Note: the PDK is modified. The flow below ran on ASAP7 with modified .lib files, in which the cells' delays, pin capacitances and power were randomly rescaled. The results are therefore not those of the original ASAP7. The other PDK files (.lef, .gds, wire RC) are unchanged.

<file path="src/rtl/graph_pkg.sv">
// -----------------------------------------------------------------------------
// graph_pkg
// Shared types and constants for the graph feature extractor pooling stage.
//   - PRECISION / TIME_WIDTH / COORD_WIDTH : default widths of features,
//     timestamps and event coordinates
//   - pool_mode_e   : feature merge mode (signed MAX, or saturating SUM)
//   - event_type    : x, y, t of one input-graph event
//   - pool_state_e  : RMW sequencer states, exported for debug visibility
//   - pooled_edge_idx : bit position of a pooled edge in the 18-bit mask
// -----------------------------------------------------------------------------
package graph_pkg;

    localparam int PRECISION     = 8;
    localparam int TIME_WIDTH    = 16;
    localparam int COORD_WIDTH   = 16;
    localparam int OUT_EDGE_BITS = 18;
    localparam int SELF_LOOP_IDX = 4;

    typedef enum logic {
        POOL_MAX,
        POOL_SUM
    } pool_mode_e;

    typedef struct packed {
        logic [COORD_WIDTH-1:0] x;
        logic [COORD_WIDTH-1:0] y;
        logic [TIME_WIDTH-1:0]  t;
    } event_type;

    typedef enum logic [2:0] {
        ST_IDLE,
        ST_CONVERT,
        ST_READ,
        ST_WAIT,
        ST_MERGE,
        ST_WRITE
    } pool_state_e;

    // Mask layout: two 3x3 planes (pdt = 0 / 1), row-major in (pdy, pdx).
    // Bit 4 is therefore the self loop (pdt=0, pdy=0, pdx=0).
    function automatic logic [4:0] pooled_edge_idx(input int pdt, input int pdy, input int pdx);
        return 5'(pdt * 9 + (pdy + 1) * 3 + (pdx + 1));
    endfunction

endpackage

</file>
<file path="src/rtl/edge_pool_converter.sv">
// -----------------------------------------------------------------------------
// edge_pool_converter
// Combinational mapper for a single neighbour edge of the current event onto
// the pooled output graph.
//   k        : neighbour index (selects the input-space offset dx, dy)
//   x, y, t  : coordinates and timestamp of the current event
//   edge_val : neighbour k is connected
//   edge_dt  : t(event) - t(neighbour k)
//   valid    : edge survives bounds and temporal checks
//   idx      : pooled edge mask bit for this edge (meaningful when valid)
// -----------------------------------------------------------------------------
module edge_pool_converter
    import graph_pkg::*;
#(
    parameter int IN_GRAPH_SIZE = 128,
    parameter int POOL_SIZE     = 4,
    parameter int T_POOL        = 4,
    parameter int RADIUS        = 1,
    parameter int KW            = 5
) (
    input  logic [KW-1:0]          k,
    input  logic [COORD_WIDTH-1:0] x,
    input  logic [COORD_WIDTH-1:0] y,
    input  logic [TIME_WIDTH-1:0]  t,
    input  logic                   edge_val,
    input  logic [TIME_WIDTH-1:0]  edge_dt,
    output logic                   valid,
    output logic [4:0]             idx
);

    localparam int W = 2 * RADIUS + 1;

    int   k_i, x_i, y_i, t_i, dt_i;
    int   dx, dy, nx, ny, pdx, pdy, pdt;
    logic in_bounds, t_ok;

    always_comb begin
        k_i  = int'(k);
        x_i  = int'(x);
        y_i  = int'(y);
        t_i  = int'(t);
        dt_i = int'(edge_dt);

        // Neighbour indices beyond W*W wrap onto the same offsets; the
        // resulting duplicate mask bits are simply ORed in.
        dx = (k_i % W) - RADIUS;
        dy = ((k_i / W) % W) - RADIUS;
        nx = x_i + dx;
        ny = y_i + dy;

        in_bounds = (nx >= 0) && (nx < IN_GRAPH_SIZE) && (ny >= 0) && (ny < IN_GRAPH_SIZE);

        // RADIUS < POOL_SIZE keeps these within {-1, 0, 1} once in bounds.
        pdx = (nx / POOL_SIZE) - (x_i / POOL_SIZE);
        pdy = (ny / POOL_SIZE) - (y_i / POOL_SIZE);

        // A neighbour stamped before time zero cannot exist.
        t_ok = (t_i >= dt_i);
        pdt  = (t_i / T_POOL) - ((t_i - dt_i) / T_POOL);

        valid = edge_val && in_bounds && t_ok && ((pdt == 0) || (pdt == 1));
        idx   = pooled_edge_idx(pdt, pdy, pdx);
    end

endmodule

</file>
<file path="src/rtl/async_pool_rmw.sv">
// -----------------------------------------------------------------------------
// async_pool_rmw
// Event-driven spatio-temporal pooling stage. One accepted event is converted
// into an 18-bit pooled edge mask, then the pooled vertex it lands on is
// read-modify-written in an external single-port RAM.
//
// Ports:
//   clk, reset_n      clock, asynchronous active-low reset
//   in_valid/in_ready input handshake
//   in_event          x, y, t of the event
//   in_edge_val/dt    per-neighbour connection flag and time difference
//   in_features       signed features of the event
//   read              RAM read data, READ_LATENCY cycles after the read
//   write, addr       RAM write data ([17:0] edges, features above) / address
//   ena, wea          RAM enable / write enable
//   mem_ptr           active time-slot bank
//   bank_advance      one-cycle pulse when mem_ptr moves
//   done              one-cycle pulse coincident with the RAM write
//   dbg_state         current sequencer state
//
// Handshake: an event transfers on a rising clock edge where in_valid and
// in_ready are both high. in_ready is high only in IDLE, so the block is
// single-issue; in_valid while busy has no effect and upstream must hold the
// event until it is accepted.
// -----------------------------------------------------------------------------
module async_pool_rmw
    import graph_pkg::*;
#(
    parameter int         IN_GRAPH_SIZE = 128,
    parameter int         POOL_SIZE     = 4,
    parameter int         T_POOL        = 4,
    parameter int         RADIUS        = 1,
    parameter int         PRECISION     = graph_pkg::PRECISION,
    parameter int         INPUT_DIM     = 16,
    parameter int         NUM_BANKS     = 3,
    parameter int         READ_LATENCY  = 1,
    parameter pool_mode_e MODE          = POOL_MAX,
    localparam int OUT_GRAPH_SIZE = IN_GRAPH_SIZE / POOL_SIZE,
    localparam int W              = 2 * RADIUS + 1,
    localparam int EDGE_NUM       = 2 * W * W,
    localparam int TW             = TIME_WIDTH,
    localparam int DATA_WIDTH     = INPUT_DIM * PRECISION + OUT_EDGE_BITS,
    localparam int ADDR_WIDTH     = $clog2(OUT_GRAPH_SIZE ** 2),
    localparam int PTR_WIDTH      = $clog2(NUM_BANKS)
) (
    input  logic                                 clk,
    input  logic                                 reset_n,
    input  logic                                 in_valid,
    output logic                                 in_ready,
    input  event_type                            in_event,
    input  logic [EDGE_NUM-1:0]                  in_edge_val,
    input  logic [EDGE_NUM-1:0][TW-1:0]          in_edge_dt,
    input  logic [INPUT_DIM-1:0][PRECISION-1:0] in_features,
    input  logic [DATA_WIDTH-1:0]                read,
    output logic [DATA_WIDTH-1:0]                write,
    output logic [ADDR_WIDTH-1:0]                addr,
    output logic                                 ena,
    output logic                                 wea,
    output logic [PTR_WIDTH-1:0]                 mem_ptr,
    output logic                                 bank_advance,
    output logic                                 done,
    output pool_state_e                          dbg_state
);

    localparam int CW = $clog2(EDGE_NUM);

    pool_state_e state_q, state_d;

    // Latched transaction
    event_type                            ev_q;
    logic [EDGE_NUM-1:0]                  val_q;
    logic [EDGE_NUM-1:0][TW-1:0]          dt_q;
    logic [INPUT_DIM-1:0][PRECISION-1:0]  feat_q;

    logic [CW-1:0]             conv_cnt;
    logic [1:0]                wait_cnt;
    logic [OUT_EDGE_BITS-1:0]  mask_q;

    // Bank ring
    logic [TW-1:0] last_slot;
    logic          first_flag;
    logic [TW-1:0] slot_in;

    logic                     edge_ok;
    logic [4:0]               edge_idx;
    logic [ADDR_WIDTH-1:0]    addr_calc;
    logic [DATA_WIDTH-1:0]    merged;
    logic                     accept;

    assign dbg_state = state_q;
    assign accept    = in_valid && in_ready;
    assign slot_in   = in_event.t / TW'(T_POOL);
    assign addr_calc = ADDR_WIDTH'((int'(ev_q.y) / POOL_SIZE) * OUT_GRAPH_SIZE
                                   + int'(ev_q.x) / POOL_SIZE);

    // ---------------------------------------------------------------------
    // Sequencer
    // ---------------------------------------------------------------------
    always_ff @(posedge clk or negedge reset_n) begin
        if (!reset_n) begin
            state_q <= ST_IDLE;
        end else begin
            state_q <= state_d;
        end
    end

    always_comb begin
        state_d  = state_q;
        in_ready = 1'b0;
        ena      = 1'b0;
        wea      = 1'b0;
        done     = 1'b0;
        case (state_q)
            ST_IDLE: begin
                in_ready = 1'b1;
                if (in_valid) state_d = ST_CONVERT;
            end
            ST_CONVERT: begin
                if (conv_cnt == CW'(EDGE_NUM - 1)) state_d = ST_READ;
            end
            ST_READ: begin
                ena     = 1'b1;
                state_d = (READ_LATENCY > 1) ? ST_WAIT : ST_MERGE;
            end
            ST_WAIT: begin
                if (wait_cnt == 2'(READ_LATENCY - 2)) state_d = ST_MERGE;
            end
            ST_MERGE: begin
                state_d = ST_WRITE;
            end
            ST_WRITE: begin
                ena     = 1'b1;
                wea     = 1'b1;
                done    = 1'b1;
                state_d = ST_IDLE;
            end
            default: state_d = ST_IDLE;
        endcase
    end

    // ---------------------------------------------------------------------
    // Edge conversion, one neighbour per CONVERT cycle
    // ---------------------------------------------------------------------
    edge_pool_converter #(
        .IN_GRAPH_SIZE(IN_GRAPH_SIZE),
        .POOL_SIZE    (POOL_SIZE),
        .T_POOL       (T_POOL),
        .RADIUS       (RADIUS),
        .KW           (CW)
    ) u_conv (
        .k       (conv_cnt),
        .x       (ev_q.x),
        .y       (ev_q.y),
        .t       (ev_q.t),
        .edge_val(val_q[conv_cnt]),
        .edge_dt (dt_q[conv_cnt]),
        .valid   (edge_ok),
        .idx     (edge_idx)
    );

    // ---------------------------------------------------------------------
    // Merge datapath: stored edges OR new edges OR self loop; features by mode
    // ---------------------------------------------------------------------
    logic signed [PRECISION-1:0] rd_f, in_f;
    logic signed [PRECISION:0]   sum_f;

    always_comb begin
        merged = '0;
        rd_f   = '0;
        in_f   = '0;
        sum_f  = '0;
        merged[OUT_EDGE_BITS-1:0] = read[OUT_EDGE_BITS-1:0] | mask_q
                                    | (OUT_EDGE_BITS'(1) << SELF_LOOP_IDX);
        for (int i = 0; i < INPUT_DIM; i++) begin
            rd_f  = $signed(read[OUT_EDGE_BITS + i * PRECISION +: PRECISION]);
            in_f  = $signed(feat_q[i]);
            sum_f = $signed({rd_f[PRECISION-1], rd_f}) + $signed({in_f[PRECISION-1], in_f});
            if (MODE == POOL_SUM) begin
                // Overflow when the carry-out disagrees with the sign bit.
                if (sum_f[PRECISION] != sum_f[PRECISION-1]) begin
                    merged[OUT_EDGE_BITS + i * PRECISION +: PRECISION] =
                        sum_f[PRECISION] ? {1'b1, {(PRECISION-1){1'b0}}}
                                         : {1'b0, {(PRECISION-1){1'b1}}};
                end else begin
                    merged[OUT_EDGE_BITS + i * PRECISION +: PRECISION] = sum_f[PRECISION-1:0];
                end
            end else begin
                merged[OUT_EDGE_BITS + i * PRECISION +: PRECISION] = (rd_f > in_f) ? rd_f : in_f;
            end
        end
    end

    // ---------------------------------------------------------------------
    // Datapath registers
    // ---------------------------------------------------------------------
    always_ff @(posedge clk or negedge reset_n) begin
        if (!reset_n) begin
            ev_q         <= '0;
            val_q        <= '0;
            dt_q         <= '0;
            feat_q       <= '0;
            conv_cnt     <= '0;
            wait_cnt     <= '0;
            mask_q       <= '0;
            addr         <= '0;
            write        <= '0;
            mem_ptr      <= '0;
            last_slot    <= '0;
            first_flag   <= 1'b1;
            bank_advance <= 1'b0;
        end else begin
            bank_advance <= 1'b0;
            case (state_q)
                ST_IDLE: begin
                    if (accept) begin
                        ev_q     <= in_event;
                        val_q    <= in_edge_val;
                        dt_q     <= in_edge_dt;
                        feat_q   <= in_features;
                        conv_cnt <= '0;
                        mask_q   <= '0;
                        // The first event after reset only seeds the slot
                        // history; later slot changes rotate the bank ring.
                        if (first_flag) begin
                            first_flag <= 1'b0;
                            last_slot  <= slot_in;
                        end else if (slot_in != last_slot) begin
                            last_slot    <= slot_in;
                            bank_advance <= 1'b1;
                            mem_ptr      <= (mem_ptr == PTR_WIDTH'(NUM_BANKS - 1))
                                            ? '0 : mem_ptr + 1'b1;
                        end
                    end
                end
                ST_CONVERT: begin
                    if (edge_ok) mask_q <= mask_q | (OUT_EDGE_BITS'(1) << edge_idx);
                    conv_cnt <= conv_cnt + 1'b1;
                    // addr only moves when the RAM access begins.
                    if (conv_cnt == CW'(EDGE_NUM - 1)) addr <= addr_calc;
                end
                ST_READ: begin
                    wait_cnt <= '0;
                end
                ST_WAIT: begin
                    wait_cnt <= wait_cnt + 1'b1;
                end
                ST_MERGE: begin
                    write <= merged;
                end
                default: ;
            endcase
        end
    end

endmodule
</file>
<file path="config.mk">
export PLATFORM = asap7
export DESIGN_NAME = async_pool_rmw
export DESIGN_NICKNAME = d
export VERILOG_FILES = /design/src/rtl/graph_pkg.sv /design/src/rtl/edge_pool_converter.sv /design/src/rtl/async_pool_rmw.sv
export SDC_FILE = /design/constraint.sdc
export NUM_CORES = 2
export LEC_CHECK = 0
export ABC_CLOCK_PERIOD_IN_PS = 1312
export BUFFER_PORTS_ARGS = -buffer_cell BUFx2_ASAP7_75t_R
export CORE_MARGIN = 1.5
export CORE_UTILIZATION = 57
export CORNER = TC
export CTS_BUF_LIST = BUFx16f_ASAP7_75t_R
export DETAILED_ROUTE_END_ITERATION = 8
export PLACE_DENSITY = 0.82
export SLEW_MARGIN = 20
export SYNTH_ARGS = -nofsm -noshare
export SYNTH_HDL_FRONTEND = slang
export SYNTH_SLANG_ARGS = --single-unit
export TC_NLDM_LIB_FILES = /design/modified/asap7sc7p5t_AO_RVT_TT_nldm_211120.lib /design/modified/asap7sc7p5t_INVBUF_RVT_TT_nldm_220122.lib /design/modified/asap7sc7p5t_OA_RVT_TT_nldm_211120.lib /design/modified/asap7sc7p5t_SIMPLE_RVT_TT_nldm_211120.lib /design/modified/asap7sc7p5t_SEQ_RVT_TT_nldm_220123.lib
</file>
<file path="constraint.sdc">
# times in ps, capacitances in fF
create_clock -name clk -period 1312 [get_ports clk]
set_input_delay 65.6 -clock clk [delete_from_list [all_inputs] [get_ports clk]]
set_output_delay 65.6 -clock clk [all_outputs]
set_load 1 [all_outputs]
</file>
<file path="asap7_excerpts/config.mk">
# Excerpt of asap7/config.mk
# The design's config.mk overrides what is set with ?=.
export DONT_USE_CELLS          = *x1p*_ASAP7* *xp*_ASAP7*
export DONT_USE_CELLS          += SDF* ICG*
export IO_PLACER_H             ?= M4
export IO_PLACER_V             ?= M5
export MIN_ROUTING_LAYER       ?= M2
export MIN_CLK_ROUTING_LAYER   ?= M4
export MAX_ROUTING_LAYER       ?= M7
</file>
<file path="asap7_excerpts/tech.lef">
# Excerpt of asap7/lef/asap7_tech_1x_201209.lef
LAYER M2
  TYPE ROUTING ;
  DIRECTION HORIZONTAL ;
  WIDTH 0.018 ;
  PITCH 0.045 0.036 ;
END M2
LAYER M3
  TYPE ROUTING ;
  DIRECTION VERTICAL ;
  PITCH 0.036 ;
  WIDTH 0.018 ;
END M3
LAYER M4
  TYPE ROUTING ;
  DIRECTION HORIZONTAL ;
  PITCH 0.048 ;
  WIDTH 0.024 ;
END M4
LAYER M5
  TYPE ROUTING ;
  DIRECTION VERTICAL ;
  PITCH 0.048 ;
  WIDTH 0.024 ;
END M5
LAYER M6
  TYPE ROUTING ;
  DIRECTION HORIZONTAL ;
  PITCH 0.064 ;
  WIDTH 0.032 ;
END M6
LAYER M7
  TYPE ROUTING ;
  DIRECTION VERTICAL ;
  PITCH 0.064 ;
  WIDTH 0.032 ;
  TYPE ROUTING ;
  DIRECTION VERTICAL ;
END M7
# Excerpt of asap7/lef/asap7sc7p5t_28_R_1x_220121a.lef
SITE asap7sc7p5t
  CLASS CORE ;
  SIZE 0.054 BY 0.270 ;
END asap7sc7p5t
</file>
<file path="asap7_excerpts/setRC.tcl">
# Excerpt of asap7/setRC.tcl
# Resistance in kohm and capacitance in fF, per um of wire. Final timing uses extracted values instead.
set_layer_rc -layer M2 -resistance 4.62311E-02 -capacitance 1.84542E-01
set_layer_rc -layer M3 -resistance 3.63251E-02 -capacitance 1.53955E-01
set_layer_rc -layer M4 -resistance 2.03083E-02 -capacitance 1.89434E-01
set_layer_rc -layer M5 -resistance 1.93005E-02 -capacitance 1.71593E-01
set_layer_rc -layer M6 -resistance 1.18619E-02 -capacitance 1.76146E-01
set_layer_rc -layer M7 -resistance 1.25311E-02 -capacitance 1.47030E-01
set_wire_rc -signal -resistance 3.23151E-02 -capacitance 1.73323E-01
set_wire_rc -clock -resistance 5.13971E-02 -capacitance 1.44549E-01
</file>
<file path="asap7_excerpts/modified/cells.lib">
/* Modified .lib (not the original ASAP7 values) */
/* An excerpt, not the whole library; the values are the modified ones that the flow read. Cells:
   for some kinds of gate, the type with the most total area after synthesis. Some cells of the
   worst setup path after synthesis are included. Some of that path's arcs have their delay table,
   with only the index points near the path's slews and loads. Where several tables fit an arc's
   edges, the slowest sets its delay; tables that set no delay on this path are left out. Further
   tables are examples, with their first few index points only. Units and nominal conditions, the
   same in each file, are given once. Other cells, attributes and tables are omitted. */
/* /design/modified/asap7sc7p5t_AO_RVT_TT_nldm_211120.lib (modified) */
library (asap7sc7p5t_AO_RVT_TT_nldm_211120) {
  delay_model : table_lookup;
  capacitive_load_unit (1,ff);
  leakage_power_unit : "1pW";
  time_unit : "1ps";
  voltage_unit : "1V";
  nom_voltage : 0.7;
  lu_table_template (delay_template_7x7_x1) {
    variable_1 : input_net_transition;
    variable_2 : total_output_net_capacitance;
  }
  power_lut_template (power_template_7x7_x1) {
    variable_1 : input_transition_time;
    variable_2 : total_output_net_capacitance;
  }
  cell (AO21x1_ASAP7_75t_R) {
    area : 0.08748;
    leakage_power () {
      value : 135.893;
    }
    pin (Y) {
      direction : output;
      function : "(A1 * A2) + (B)";
      internal_power () {
        related_pin : "B";
        when : "(!A1 * !A2)";
        rise_power (power_template_7x7_x1) {
          index_1 ("5, 10");
          index_2 ("0.72, 1.44, 2.88");
          values ( \
            "0.172833, 0.179765, 0.185441", \
            "0.16572, 0.17226, 0.178144" \
          );
        }
      }
    }
    pin (A1) {
      direction : input;
      capacitance : 0.650549;
      rise_capacitance : 0.650549;
      fall_capacitance : 0.64055;
    }
    pin (A2) {
      direction : input;
      capacitance : 0.666923;
      rise_capacitance : 0.666923;
      fall_capacitance : 0.666444;
    }
    pin (B) {
      direction : input;
      capacitance : 0.667762;
      rise_capacitance : 0.660477;
      fall_capacitance : 0.667762;
    }
  }
  cell (AOI21x1_ASAP7_75t_R) {
    area : 0.11664;
    pin (Y) {
      direction : output;
      function : "(!A1 * !B) + (!A2 * !B)";
      timing () {
        related_pin : "A2";
        timing_sense : negative_unate;
        timing_type : combinational;
        cell_rise (delay_template_7x7_x1) {
          index_1 ("10, 20");
          index_2 ("0.36, 0.72");
          values ( \
            "9.69475, 11.0435", \
            "11.8456, 13.4105" \
          );
        }
      }
    }
    pin (A1) {
      direction : input;
      capacitance : 1.30165;
      rise_capacitance : 1.28563;
      fall_capacitance : 1.30165;
    }
    pin (A2) {
      direction : input;
      capacitance : 1.12705;
      rise_capacitance : 1.12705;
      fall_capacitance : 1.12608;
    }
    pin (B) {
      direction : input;
      capacitance : 1.32721;
      rise_capacitance : 1.32721;
      fall_capacitance : 1.32491;
    }
  }
}
/* /design/modified/asap7sc7p5t_INVBUF_RVT_TT_nldm_220122.lib (modified) */
library (asap7sc7p5t_INVBUF_RVT_TT_nldm_211120) {
  lu_table_template (delay_template_7x7_x1) {
    variable_1 : input_net_transition;
    variable_2 : total_output_net_capacitance;
  }
  cell (BUFx12f_ASAP7_75t_R) {
    area : 0.26244;
    pin (Y) {
      direction : output;
      function : "A";
      timing () {
        related_pin : "A";
        timing_sense : positive_unate;
        timing_type : combinational;
        cell_fall (delay_template_7x7_x1) {
          index_1 ("5, 10, 20");
          index_2 ("5.76, 11.52, 23.04");
          values ( \
            "13.165, 15.077, 18.2665", \
            "14.6783, 16.5955, 19.8007", \
            "17.5142, 19.4244, 22.6073" \
          );
        }
      }
    }
    pin (A) {
      direction : input;
      capacitance : 1.99145;
      rise_capacitance : 1.99145;
      fall_capacitance : 1.9902;
    }
  }
  cell (BUFx2_ASAP7_75t_R) {
    area : 0.0729;
    leakage_power () {
      value : 126.876;
    }
    pin (Y) {
      direction : output;
      function : "A";
    }
    pin (A) {
      direction : input;
      capacitance : 0.454137;
      rise_capacitance : 0.454137;
      fall_capacitance : 0.454095;
    }
  }
  cell (INVx1_ASAP7_75t_R) {
    area : 0.04374;
    leakage_power () {
      value : 42.4618;
    }
    pin (Y) {
      direction : output;
      function : "!A";
      timing () {
        related_pin : "A";
        timing_sense : negative_unate;
        timing_type : combinational;
        cell_rise (delay_template_7x7_x1) {
          index_1 ("5, 10, 20");
          index_2 ("0.72, 1.44, 2.88");
          values ( \
            "4.76593, 6.79046, 10.7471", \
            "6.00256, 8.01497, 11.9459", \
            "7.99931, 10.5353, 14.6036" \
          );
        }
      }
    }
    pin (A) {
      direction : input;
      capacitance : 0.557935;
      rise_capacitance : 0.557935;
      fall_capacitance : 0.557682;
    }
  }
}
/* /design/modified/asap7sc7p5t_OA_RVT_TT_nldm_211120.lib (modified) */
library (asap7sc7p5t_OA_RVT_TT_nldm_211120) {
  lu_table_template (delay_template_7x7_x1) {
    variable_1 : input_net_transition;
    variable_2 : total_output_net_capacitance;
  }
  cell (OA211x2_ASAP7_75t_R) {
    area : 0.11664;
    leakage_power () {
      value : 169.537;
    }
    pin (Y) {
      direction : output;
      function : "(A1 * B * C) + (A2 * B * C)";
    }
    pin (A1) {
      direction : input;
      capacitance : 0.463687;
      rise_capacitance : 0.458967;
      fall_capacitance : 0.463687;
    }
    pin (A2) {
      direction : input;
      capacitance : 0.491063;
      rise_capacitance : 0.490818;
      fall_capacitance : 0.491063;
    }
    pin (B) {
      direction : input;
      capacitance : 0.374121;
      rise_capacitance : 0.374121;
      fall_capacitance : 0.368172;
    }
    pin (C) {
      direction : input;
      capacitance : 0.384231;
      rise_capacitance : 0.384231;
      fall_capacitance : 0.376063;
    }
  }
  cell (OAI21x1_ASAP7_75t_R) {
    area : 0.11664;
    pin (Y) {
      direction : output;
      function : "(!A1 * !A2) + (!B)";
      timing () {
        related_pin : "A2";
        timing_sense : negative_unate;
        timing_type : combinational;
        cell_fall (delay_template_7x7_x1) {
          index_1 ("20, 40, 80");
          index_2 ("1.44, 2.88");
          values ( \
            "14.7129, 19.4591", \
            "18.4601, 23.9533", \
            "23.7061, 30.6113" \
          );
        }
      }
    }
    pin (A1) {
      direction : input;
      capacitance : 1.05678;
      rise_capacitance : 1.05678;
      fall_capacitance : 1.0422;
    }
    pin (A2) {
      direction : input;
      capacitance : 0.904872;
      rise_capacitance : 0.904872;
      fall_capacitance : 0.904801;
    }
    pin (B) {
      direction : input;
      capacitance : 1.18816;
      rise_capacitance : 1.18612;
      fall_capacitance : 1.18816;
    }
  }
}
/* /design/modified/asap7sc7p5t_SIMPLE_RVT_TT_nldm_211120.lib (modified) */
library (asap7sc7p5t_SIMPLE_RVT_TT_nldm_211120) {
  lu_table_template (delay_template_7x7_x1) {
    variable_1 : input_net_transition;
    variable_2 : total_output_net_capacitance;
  }
  power_lut_template (power_template_7x7_x1) {
    variable_1 : input_transition_time;
    variable_2 : total_output_net_capacitance;
  }
  cell (AND3x1_ASAP7_75t_R) {
    area : 0.08748;
    leakage_power () {
      value : 96.7296;
    }
    pin (Y) {
      direction : output;
      function : "(A * B * C)";
      timing () {
        related_pin : "A";
        timing_sense : positive_unate;
        timing_type : combinational;
        cell_rise (delay_template_7x7_x1) {
          index_1 ("5, 10, 20");
          index_2 ("0.72, 1.44");
          values ( \
            "16.4274, 19.2642", \
            "17.3993, 20.2715", \
            "19.5488, 22.3385" \
          );
        }
      }
    }
    pin (A) {
      direction : input;
      capacitance : 0.489497;
      rise_capacitance : 0.488955;
      fall_capacitance : 0.489497;
    }
    pin (B) {
      direction : input;
      capacitance : 0.459002;
      rise_capacitance : 0.459002;
      fall_capacitance : 0.449114;
    }
    pin (C) {
      direction : input;
      capacitance : 0.458401;
      rise_capacitance : 0.458401;
      fall_capacitance : 0.4476;
    }
  }
  cell (FAx1_ASAP7_75t_R) {
    area : 0.20412;
    pin (CON) {
      direction : output;
      function : "(!A * !B) + (!A * !CI) + (!B * !CI)";
      timing () {
        related_pin : "A";
        timing_sense : negative_unate;
        timing_type : combinational;
        when : "(B * !CI)";
        cell_rise (delay_template_7x7_x1) {
          index_1 ("5, 10, 20, 40");
          index_2 ("1.44, 2.88, 5.76");
          values ( \
            "18.5953, 26.9845, 43.681", \
            "19.8332, 28.2121, 44.9388", \
            "21.9708, 30.3831, 47.1258", \
            "25.9676, 34.4246, 51.1451" \
          );
        }
      }
    }
    pin (SN) {
      direction : output;
      function : "(A * B * !CI) + (A * !B * CI) + (!A * B * CI) + (!A * !B * !CI)";
    }
    pin (A) {
      direction : input;
      capacitance : 1.49811;
      rise_capacitance : 1.4951;
      fall_capacitance : 1.49811;
    }
    pin (B) {
      direction : input;
      capacitance : 1.6373;
      rise_capacitance : 1.63661;
      fall_capacitance : 1.6373;
    }
    pin (CI) {
      direction : input;
      capacitance : 1.22546;
      rise_capacitance : 1.22369;
      fall_capacitance : 1.22546;
    }
  }
  cell (MAJx2_ASAP7_75t_R) {
    area : 0.13122;
    leakage_power () {
      value : 279.23;
    }
    pin (Y) {
      direction : output;
      function : "(A * B) + (A * C) + (B * C)";
    }
    pin (A) {
      direction : input;
      capacitance : 0.490047;
      rise_capacitance : 0.489748;
      fall_capacitance : 0.490047;
    }
    pin (B) {
      direction : input;
      capacitance : 0.924722;
      rise_capacitance : 0.917391;
      fall_capacitance : 0.924722;
    }
    pin (C) {
      direction : input;
      capacitance : 0.786388;
      rise_capacitance : 0.786388;
      fall_capacitance : 0.785706;
    }
  }
  cell (NAND2x1_ASAP7_75t_R) {
    area : 0.08748;
    leakage_power () {
      value : 85.7614;
    }
    pin (Y) {
      direction : output;
      function : "(!A) + (!B)";
      timing () {
        related_pin : "B";
        timing_sense : negative_unate;
        timing_type : combinational;
        cell_rise (delay_template_7x7_x1) {
          index_1 ("10, 20, 40");
          index_2 ("0.72, 1.44, 2.88");
          values ( \
            "10.975, 14.2221, 20.5657", \
            "14.3731, 18.1223, 24.4636", \
            "19.198, 24.3133, 32.2771" \
          );
        }
      }
    }
    pin (A) {
      direction : input;
      capacitance : 0.990183;
      rise_capacitance : 0.990183;
      fall_capacitance : 0.953971;
    }
    pin (B) {
      direction : input;
      capacitance : 0.990331;
      rise_capacitance : 0.988843;
      fall_capacitance : 0.990331;
    }
  }
  cell (NOR2x1_ASAP7_75t_R) {
    area : 0.08748;
    leakage_power () {
      value : 67.2915;
    }
    pin (Y) {
      direction : output;
      function : "(!A * !B)";
      timing () {
        related_pin : "A";
        timing_sense : negative_unate;
        timing_type : combinational;
        cell_fall (delay_template_7x7_x1) {
          index_1 ("40, 80");
          index_2 ("0.72, 1.44");
          values ( \
            "14.1252, 17.1521", \
            "19.0994, 22.9386" \
          );
        }
      }
      internal_power () {
        related_pin : "B";
        rise_power (power_template_7x7_x1) {
          index_1 ("5, 10, 20");
          index_2 ("0.72, 1.44, 2.88");
          values ( \
            "0.314752, 0.32092, 0.325353", \
            "0.304773, 0.314265, 0.316898", \
            "0.297921, 0.302979, 0.308598" \
          );
        }
      }
    }
    pin (A) {
      direction : input;
      capacitance : 0.921251;
      rise_capacitance : 0.886644;
      fall_capacitance : 0.921251;
    }
    pin (B) {
      direction : input;
      capacitance : 0.935806;
      rise_capacitance : 0.935806;
      fall_capacitance : 0.933533;
    }
  }
  cell (OR3x1_ASAP7_75t_R) {
    area : 0.08748;
    leakage_power () {
      value : 128.422;
    }
    pin (Y) {
      direction : output;
      function : "(A) + (B) + (C)";
      timing () {
        related_pin : "C";
        timing_sense : positive_unate;
        timing_type : combinational;
        cell_fall (delay_template_7x7_x1) {
          index_1 ("10, 20");
          index_2 ("0.72, 1.44");
          values ( \
            "22.6777, 25.4832", \
            "24.3068, 27.1084" \
          );
        }
      }
    }
    pin (A) {
      direction : input;
      capacitance : 0.680235;
      rise_capacitance : 0.680235;
      fall_capacitance : 0.677824;
    }
    pin (B) {
      direction : input;
      capacitance : 0.636021;
      rise_capacitance : 0.623004;
      fall_capacitance : 0.636021;
    }
    pin (C) {
      direction : input;
      capacitance : 0.63635;
      rise_capacitance : 0.622119;
      fall_capacitance : 0.63635;
    }
  }
  cell (TIEHIx1_ASAP7_75t_R) {
    area : 0.04374;
    leakage_power () {
      value : 0.648856;
    }
    pin (H) {
      direction : output;
      function : "1";
    }
  }
  cell (XNOR2x2_ASAP7_75t_R) {
    area : 0.16038;
    leakage_power () {
      value : 274.383;
    }
    pin (Y) {
      direction : output;
      function : "(A * B) + (!A * !B)";
      timing () {
        related_pin : "B";
        timing_sense : negative_unate;
        timing_type : combinational;
        when : "!A";
        cell_fall (delay_template_7x7_x1) {
          index_1 ("10, 20");
          index_2 ("1.44, 2.88");
          values ( \
            "34.5447, 38.0566", \
            "37.0911, 40.6265" \
          );
        }
      }
    }
    pin (A) {
      direction : input;
      capacitance : 1.12828;
      rise_capacitance : 1.12334;
      fall_capacitance : 1.12828;
    }
    pin (B) {
      direction : input;
      capacitance : 1.0908;
      rise_capacitance : 1.0908;
      fall_capacitance : 0.969493;
    }
  }
}
/* /design/modified/asap7sc7p5t_SEQ_RVT_TT_nldm_220123.lib (modified) */
library (asap7sc7p5t_SEQ_RVT_TT_nldm_220123) {
  lu_table_template (delay_template_7x7) {
    variable_1 : input_net_transition;
    variable_2 : total_output_net_capacitance;
  }
  power_lut_template (passive_power_template_7x1) {
    variable_1 : input_transition_time;
  }
  cell (DFFASRHQNx1_ASAP7_75t_R) {
    area : 0.37908;
    leakage_power () {
      value : 222.187;
    }
    pin (QN) {
      direction : output;
      function : "IQN";
      timing () {
        related_pin : "CLK";
        timing_sense : non_unate;
        timing_type : rising_edge;
        cell_fall (delay_template_7x7) {
          index_1 ("5, 10");
          index_2 ("1.44, 2.88");
          values ( \
            "61.621, 71.2491", \
            "63.4494, 73.0821" \
          );
        }
      }
    }
    pin (CLK) {
      direction : input;
      capacitance : 0.421238;
      rise_capacitance : 0.421238;
      fall_capacitance : 0.419597;
      internal_power () {
        when : "(!D * !RESETN * !SETN * !QN)";
        rise_power (passive_power_template_7x1) {
          index_1 ("5, 10");
          values ( \
            "0.392511, 0.388239" \
          );
        }
      }
    }
    pin (D) {
      direction : input;
      capacitance : 0.511128;
      rise_capacitance : 0.511128;
      fall_capacitance : 0.508467;
    }
    pin (RESETN) {
      direction : input;
      capacitance : 0.673209;
      rise_capacitance : 0.673209;
      fall_capacitance : 0.670965;
    }
    pin (SETN) {
      direction : input;
      capacitance : 0.9823;
      rise_capacitance : 0.980288;
      fall_capacitance : 0.9823;
    }
    ff (IQN,IQNN) {
      clear : "!SETN";
      clocked_on : "CLK";
      next_state : "!D";
      preset : "!RESETN";
    }
  }
}
</file>
(results with the modified .lib)
The excerpt's cells in the synthesized netlist
Cells by type: DFFASRHQNx1 (number 683, total area 258.912 um^2); AO21x1 (number 588, total area 51.438 um^2); NOR2x1 (number 393, total area 34.380 um^2); NAND2x1 (number 290, total area 25.369 um^2); OA211x2 (number 208, total area 24.261 um^2); BUFx2 (number 252, total area 18.371 um^2); AND3x1 (number 187, total area 16.359 um^2); INVx1 (number 364, total area 15.921 um^2); MAJx2 (number 120, total area 15.746 um^2); AOI21x1 (number 129, total area 15.047 um^2); XNOR2x2 (number 60, total area 9.623 um^2); OR3x1 (number 87, total area 7.611 um^2); FAx1 (number 20, total area 4.082 um^2); OAI21x1 (number 26, total area 3.033 um^2); BUFx12f (number 2, total area 0.525 um^2); TIEHIx1 (number 1, total area 0.044 um^2); other types (34) (number 492, total area 62.213 um^2); all cells (number 3902, total area 562.934 um^2).

Cell delays on the worst setup path before layout
OpenSTA, ideal clock, no wires.

Kind: reg2reg. Clock arrival at the launching flip-flop: 0.0 ps.

Arc by arc: DFFASRHQNx1 (arc CLK->QN, edges rise->fall, slew at the input 0.0 ps, load capacitance 2.09 fF, arc delay 64.2 ps, arrival at the output 64.2 ps); BUFx6f (arc A->Y, edges fall->fall, slew at the input 34.4 ps, load capacitance 7.46 fF, arc delay 23.5 ps, arrival at the output 87.7 ps); BUFx12f (arc A->Y, edges fall->fall, slew at the input 11.3 ps, load capacitance 8.30 fF, arc delay 15.9 ps, arrival at the output 103.6 ps); BUFx3 (arc A->Y, edges fall->fall, slew at the input 8.2 ps, load capacitance 4.63 fF, arc delay 18.0 ps, arrival at the output 121.6 ps); BUFx3 (arc A->Y, edges fall->fall, slew at the input 12.2 ps, load capacitance 6.81 fF, arc delay 21.3 ps, arrival at the output 142.9 ps); BUFx2 (arc A->Y, edges fall->fall, slew at the input 16.0 ps, load capacitance 6.48 fF, arc delay 25.8 ps, arrival at the output 168.7 ps); BUFx2 (arc A->Y, edges fall->fall, slew at the input 21.1 ps, load capacitance 6.61 fF, arc delay 27.4 ps, arrival at the output 196.1 ps); BUFx2 (arc A->Y, edges fall->fall, slew at the input 21.5 ps, load capacitance 5.34 fF, arc delay 25.7 ps, arrival at the output 221.8 ps); BUFx2 (arc A->Y, edges fall->fall, slew at the input 18.2 ps, load capacitance 5.60 fF, arc delay 25.2 ps, arrival at the output 247.0 ps); OR3x1 (arc A->Y, edges fall->fall, slew at the input 18.8 ps, load capacitance 0.99 fF, arc delay 23.9 ps, arrival at the output 270.9 ps); NAND2x1 (arc B->Y, edges fall->rise, slew at the input 10.8 ps, load capacitance 1.81 fF, arc delay 16.2 ps, arrival at the output 287.1 ps); OAI21x1 (arc A2->Y, edges rise->fall, slew at the input 24.7 ps, load capacitance 1.66 fF, arc delay 16.3 ps, arrival at the output 303.4 ps); [... 21 more ...]; FAx1 (arc A->CON, edges fall->rise, slew at the input 16.5 ps, load capacitance 2.98 fF, arc delay 30.2 ps, arrival at the output 783.8 ps); NOR2x1 (arc A->Y, edges rise->fall, slew at the input 56.9 ps, load capacitance 1.23 fF, arc delay 18.6 ps, arrival at the output 802.4 ps); FAx1 (arc CI->CON, edges fall->rise, slew at the input 19.0 ps, load capacitance 1.13 fF, arc delay 19.3 ps, arrival at the output 821.7 ps); XOR2x2 (arc B->Y, edges rise->fall, slew at the input 31.8 ps, load capacitance 0.97 fF, arc delay 30.0 ps, arrival at the output 851.7 ps); XNOR2x2 (arc B->Y, edges fall->rise, slew at the input 10.3 ps, load capacitance 1.09 fF, arc delay 28.1 ps, arrival at the output 879.8 ps); XNOR2x2 (arc B->Y, edges rise->fall, slew at the input 11.0 ps, load capacitance 0.97 fF, arc delay 33.7 ps, arrival at the output 913.5 ps); XNOR2x2 (arc B->Y, edges fall->rise, slew at the input 10.1 ps, load capacitance 1.09 fF, arc delay 28.1 ps, arrival at the output 941.6 ps); XNOR2x2 (arc B->Y, edges rise->fall, slew at the input 11.1 ps, load capacitance 2.22 fF, arc delay 36.7 ps, arrival at the output 978.3 ps); OR2x2 (arc B->Y, edges fall->fall, slew at the input 14.2 ps, load capacitance 4.85 fF, arc delay 25.6 ps, arrival at the output 1003.9 ps); OR4x1 (arc D->Y, edges fall->fall, slew at the input 17.8 ps, load capacitance 0.64 fF, arc delay 30.2 ps, arrival at the output 1034.0 ps); OR3x1 (arc C->Y, edges fall->fall, slew at the input 10.6 ps, load capacitance 1.13 fF, arc delay 24.4 ps, arrival at the output 1058.4 ps); AOI21x1 (arc A2->Y, edges fall->rise, slew at the input 11.7 ps, load capacitance 0.51 fF, arc delay 10.6 ps, arrival at the output 1069.0 ps).

Data arrival time: 1069.0 ps. Data required time: 1283.5 ps. Slack: 214.5 ps.

(results with the modified .lib)
==> flow_summary.toml <==
[status]
status = "completed"

[synthesis]
async_flop_share_pct = 100
synth_area_leaders = "DFFASRHQNx1 (46%), AO21x1 (9.1%), NOR2x1 (6.1%)"
synth.distinct_cells = 50
ys_seq_area_share_pct = 46.0
syn-instance-count = 3902
synth_ff_type = "DFFASRHQNx1"
syn_avg_cell_area_um2 = 0.144
synthesis.area_um2 = 563
synth_top_area_share_pct = 46.0
ys_ff_latch = 683
yosysWarnings = 1
yosysTopAreaCell = "DFFASRHQNx1"

[hold_path]
hold_path_class = "input pin to asynchronous set/reset pin"

[routing]
post_drt_via_cell_ratio = 7.82
detailroute.wirelength.m3_mm = 7.19
drt_iter0_drc = 1270
first_pass_iters = 4
wl_m2_mm = 4.57
wire_per_inst_um = 2.82
ant_nets = 0
vias = 43100
wl_m4_mm = 3.07
wirelength_mm = 15.5
drc_errors = 0

[global_routing]
grt_pass1_vias = 37400
grt-ovfl-total = 0
grt_max_degree = 147
grt_usage_pct = 15.1
grt_pass1_wl_mm = 22.6

[setup_path]
critPathTopFamily = "adder cells"
crit_type = "flop to flop"
crit_start = "conv_cnt[1]"
cp-endpoint = "mask_q[9]"
cpMaxStageDelayCell = "DFFASRHQNx1"
end_kind = "flop"
cp-start-kind = "flop"
worstRegToRegCells = 35
rrSetupSlack_ps = 102
cp_num_cells = 35
critPathMaxFanout = 51
worstPathArrival_ps = 1245
rr_endpoint = "mask_q[9]"
path_buf_inv = 4
cpPeakStageDelay_ps = 93
cp_data_required_time_ps = 1347
rr_startpoint = "conv_cnt[1]"

[layout]
n_antenna_cell = 0
utilization_pct = 67.7
multi_input_comb_area_um2 = 266
drive_gt1_share_pct = 30.7
layout.area.seq_um2 = 259
fill_cells = 4969
syn2layout_area_growth_pct = 17.1
fin_nets = 5836
layout_common_cells = "BUFx2 (795), DFFASRHQNx1 (683), TIEHIx1 (683)"
mostFrequentLayoutCell = "BUFx2"

[placement]
portBuffers = 795
dp_hpwl_mm = 11.8
place_congestion = 0.607
pre_cts_ws_ps = 117

[clocking]
clock_path_buffers = 3
clk_latency_ps = 66
cts_tree = "done"
cts.sinks = 683
cts_setup_buffers = 0
numCtsBuffers = 41
htreeDepth = 2
cts-hold-fix-buffers = 0
cts_resized = 0
clk_pin_slew_ps = 14
clockRootBuffer = "BUFx16f"

[run]
drv_cap = 0

[timing]
finalHoldViolations = 0
relSlewSlack_pct = 7.30
skew_ps = 8.31
setup_viol = 0
period_share_pct = 92.2
min_period_ps = 1210
final.setup.tns_ps = 0
setup_slack_ps = 102
worst_pin_slew_ps = 297
fmax_mhz = 827
holdWs_ps = 5.64
slew_viol_final = 0
rsz0062_at_grt = "false"

[floorplanning]
die_area_um2 = 1190
die_w_um = 34.4
core_um2 = 974
start_util_pct = 57.8
fp.dieH_um = 34.4
pin_count = 797
rows = 115
## worst min path at each step
| stage | endpoint | slack (ps) | cells past startpoint |
|---|---|---|---|
| 3_5_place_dp | mask_q[3] | 60 | 1 |
| 6_report | write[26] | 6 | 2 |
| 2_1_floorplan | first_flag | 37 | 0 |
| 3_3_place_gp | write[4] | 60 | 1 |
| 5_1_grt | write[26] | 8 | 2 |
| 4_1_cts | write[26] | 3 | 1 |
## synthesized netlist by cell type (all sizes together), types with 26 or more instances
cell type / number
MAJ: 120
OR2: 29
AO21: 588
INV: 368
AOI21: 129
NAND2: 290
OA21: 78
OAI21: 26
OR3: 87
AND3: 187
AND2: 81
DFFASRHQN: 683
OR4: 34
NOR2: 394
XOR2: 38
BUF: 281
XNOR2: 62
OA211: 208
## area by class of cell
cell class / count / share of cell area [%]
repair buffers: 839 / 9.64
flip-flops and latches: 683 / 39.3
well taps: 288 / 1.27
clock inverters: 32 / 0.400
tie cells: 683 / 4.53
inverters: 368 / 2.45
clock buffers: 43 / 2.09
multi-input cells: 2569 / 40.3
## through the flow
stage	cell area [um2]	instances
final	659	5505
after global routing	659	5505
after CTS	658	5501
after detailed placement	642	5426
after global placement	642	5424
after floorplan	593	4584
## cells by family after synthesis
group | synth area share (%)
adders and majority gates | 3.52
buffers and inverters | 6.74
DFF | 46.0
AOI/OAI and AO/OA | 22.4
xor gates and xnor gates | 2.85
other | 0.00777
and+or+nand+nor | 18.5
## layer usage
metal | vias up | track usage, %
M4 | 511 | 7.99
M3 | 4057 | 29.4
M2 | 23400 | 33.5
M6 | 2 | 0
M1 | 15100 | -
M5 | 12 | 3.90
M7 | - | 0
## sequential cells by signal, summed over array words and instances, names as in the netlist
signal and flops:
feat_q 120, dbg_state 3, mask_q 17, write 146, last_slot 14, ev_q 48, in_f 8, wait_cnt 2
bank_advance 1, conv_cnt 5, addr 10, first_flag 1, dt_q 288, val_q 18, mem_ptr 2
Power is left out: the tool's default activity adds up to more than one toggle a clock period on the data nets, which glitch-free logic cannot reach.
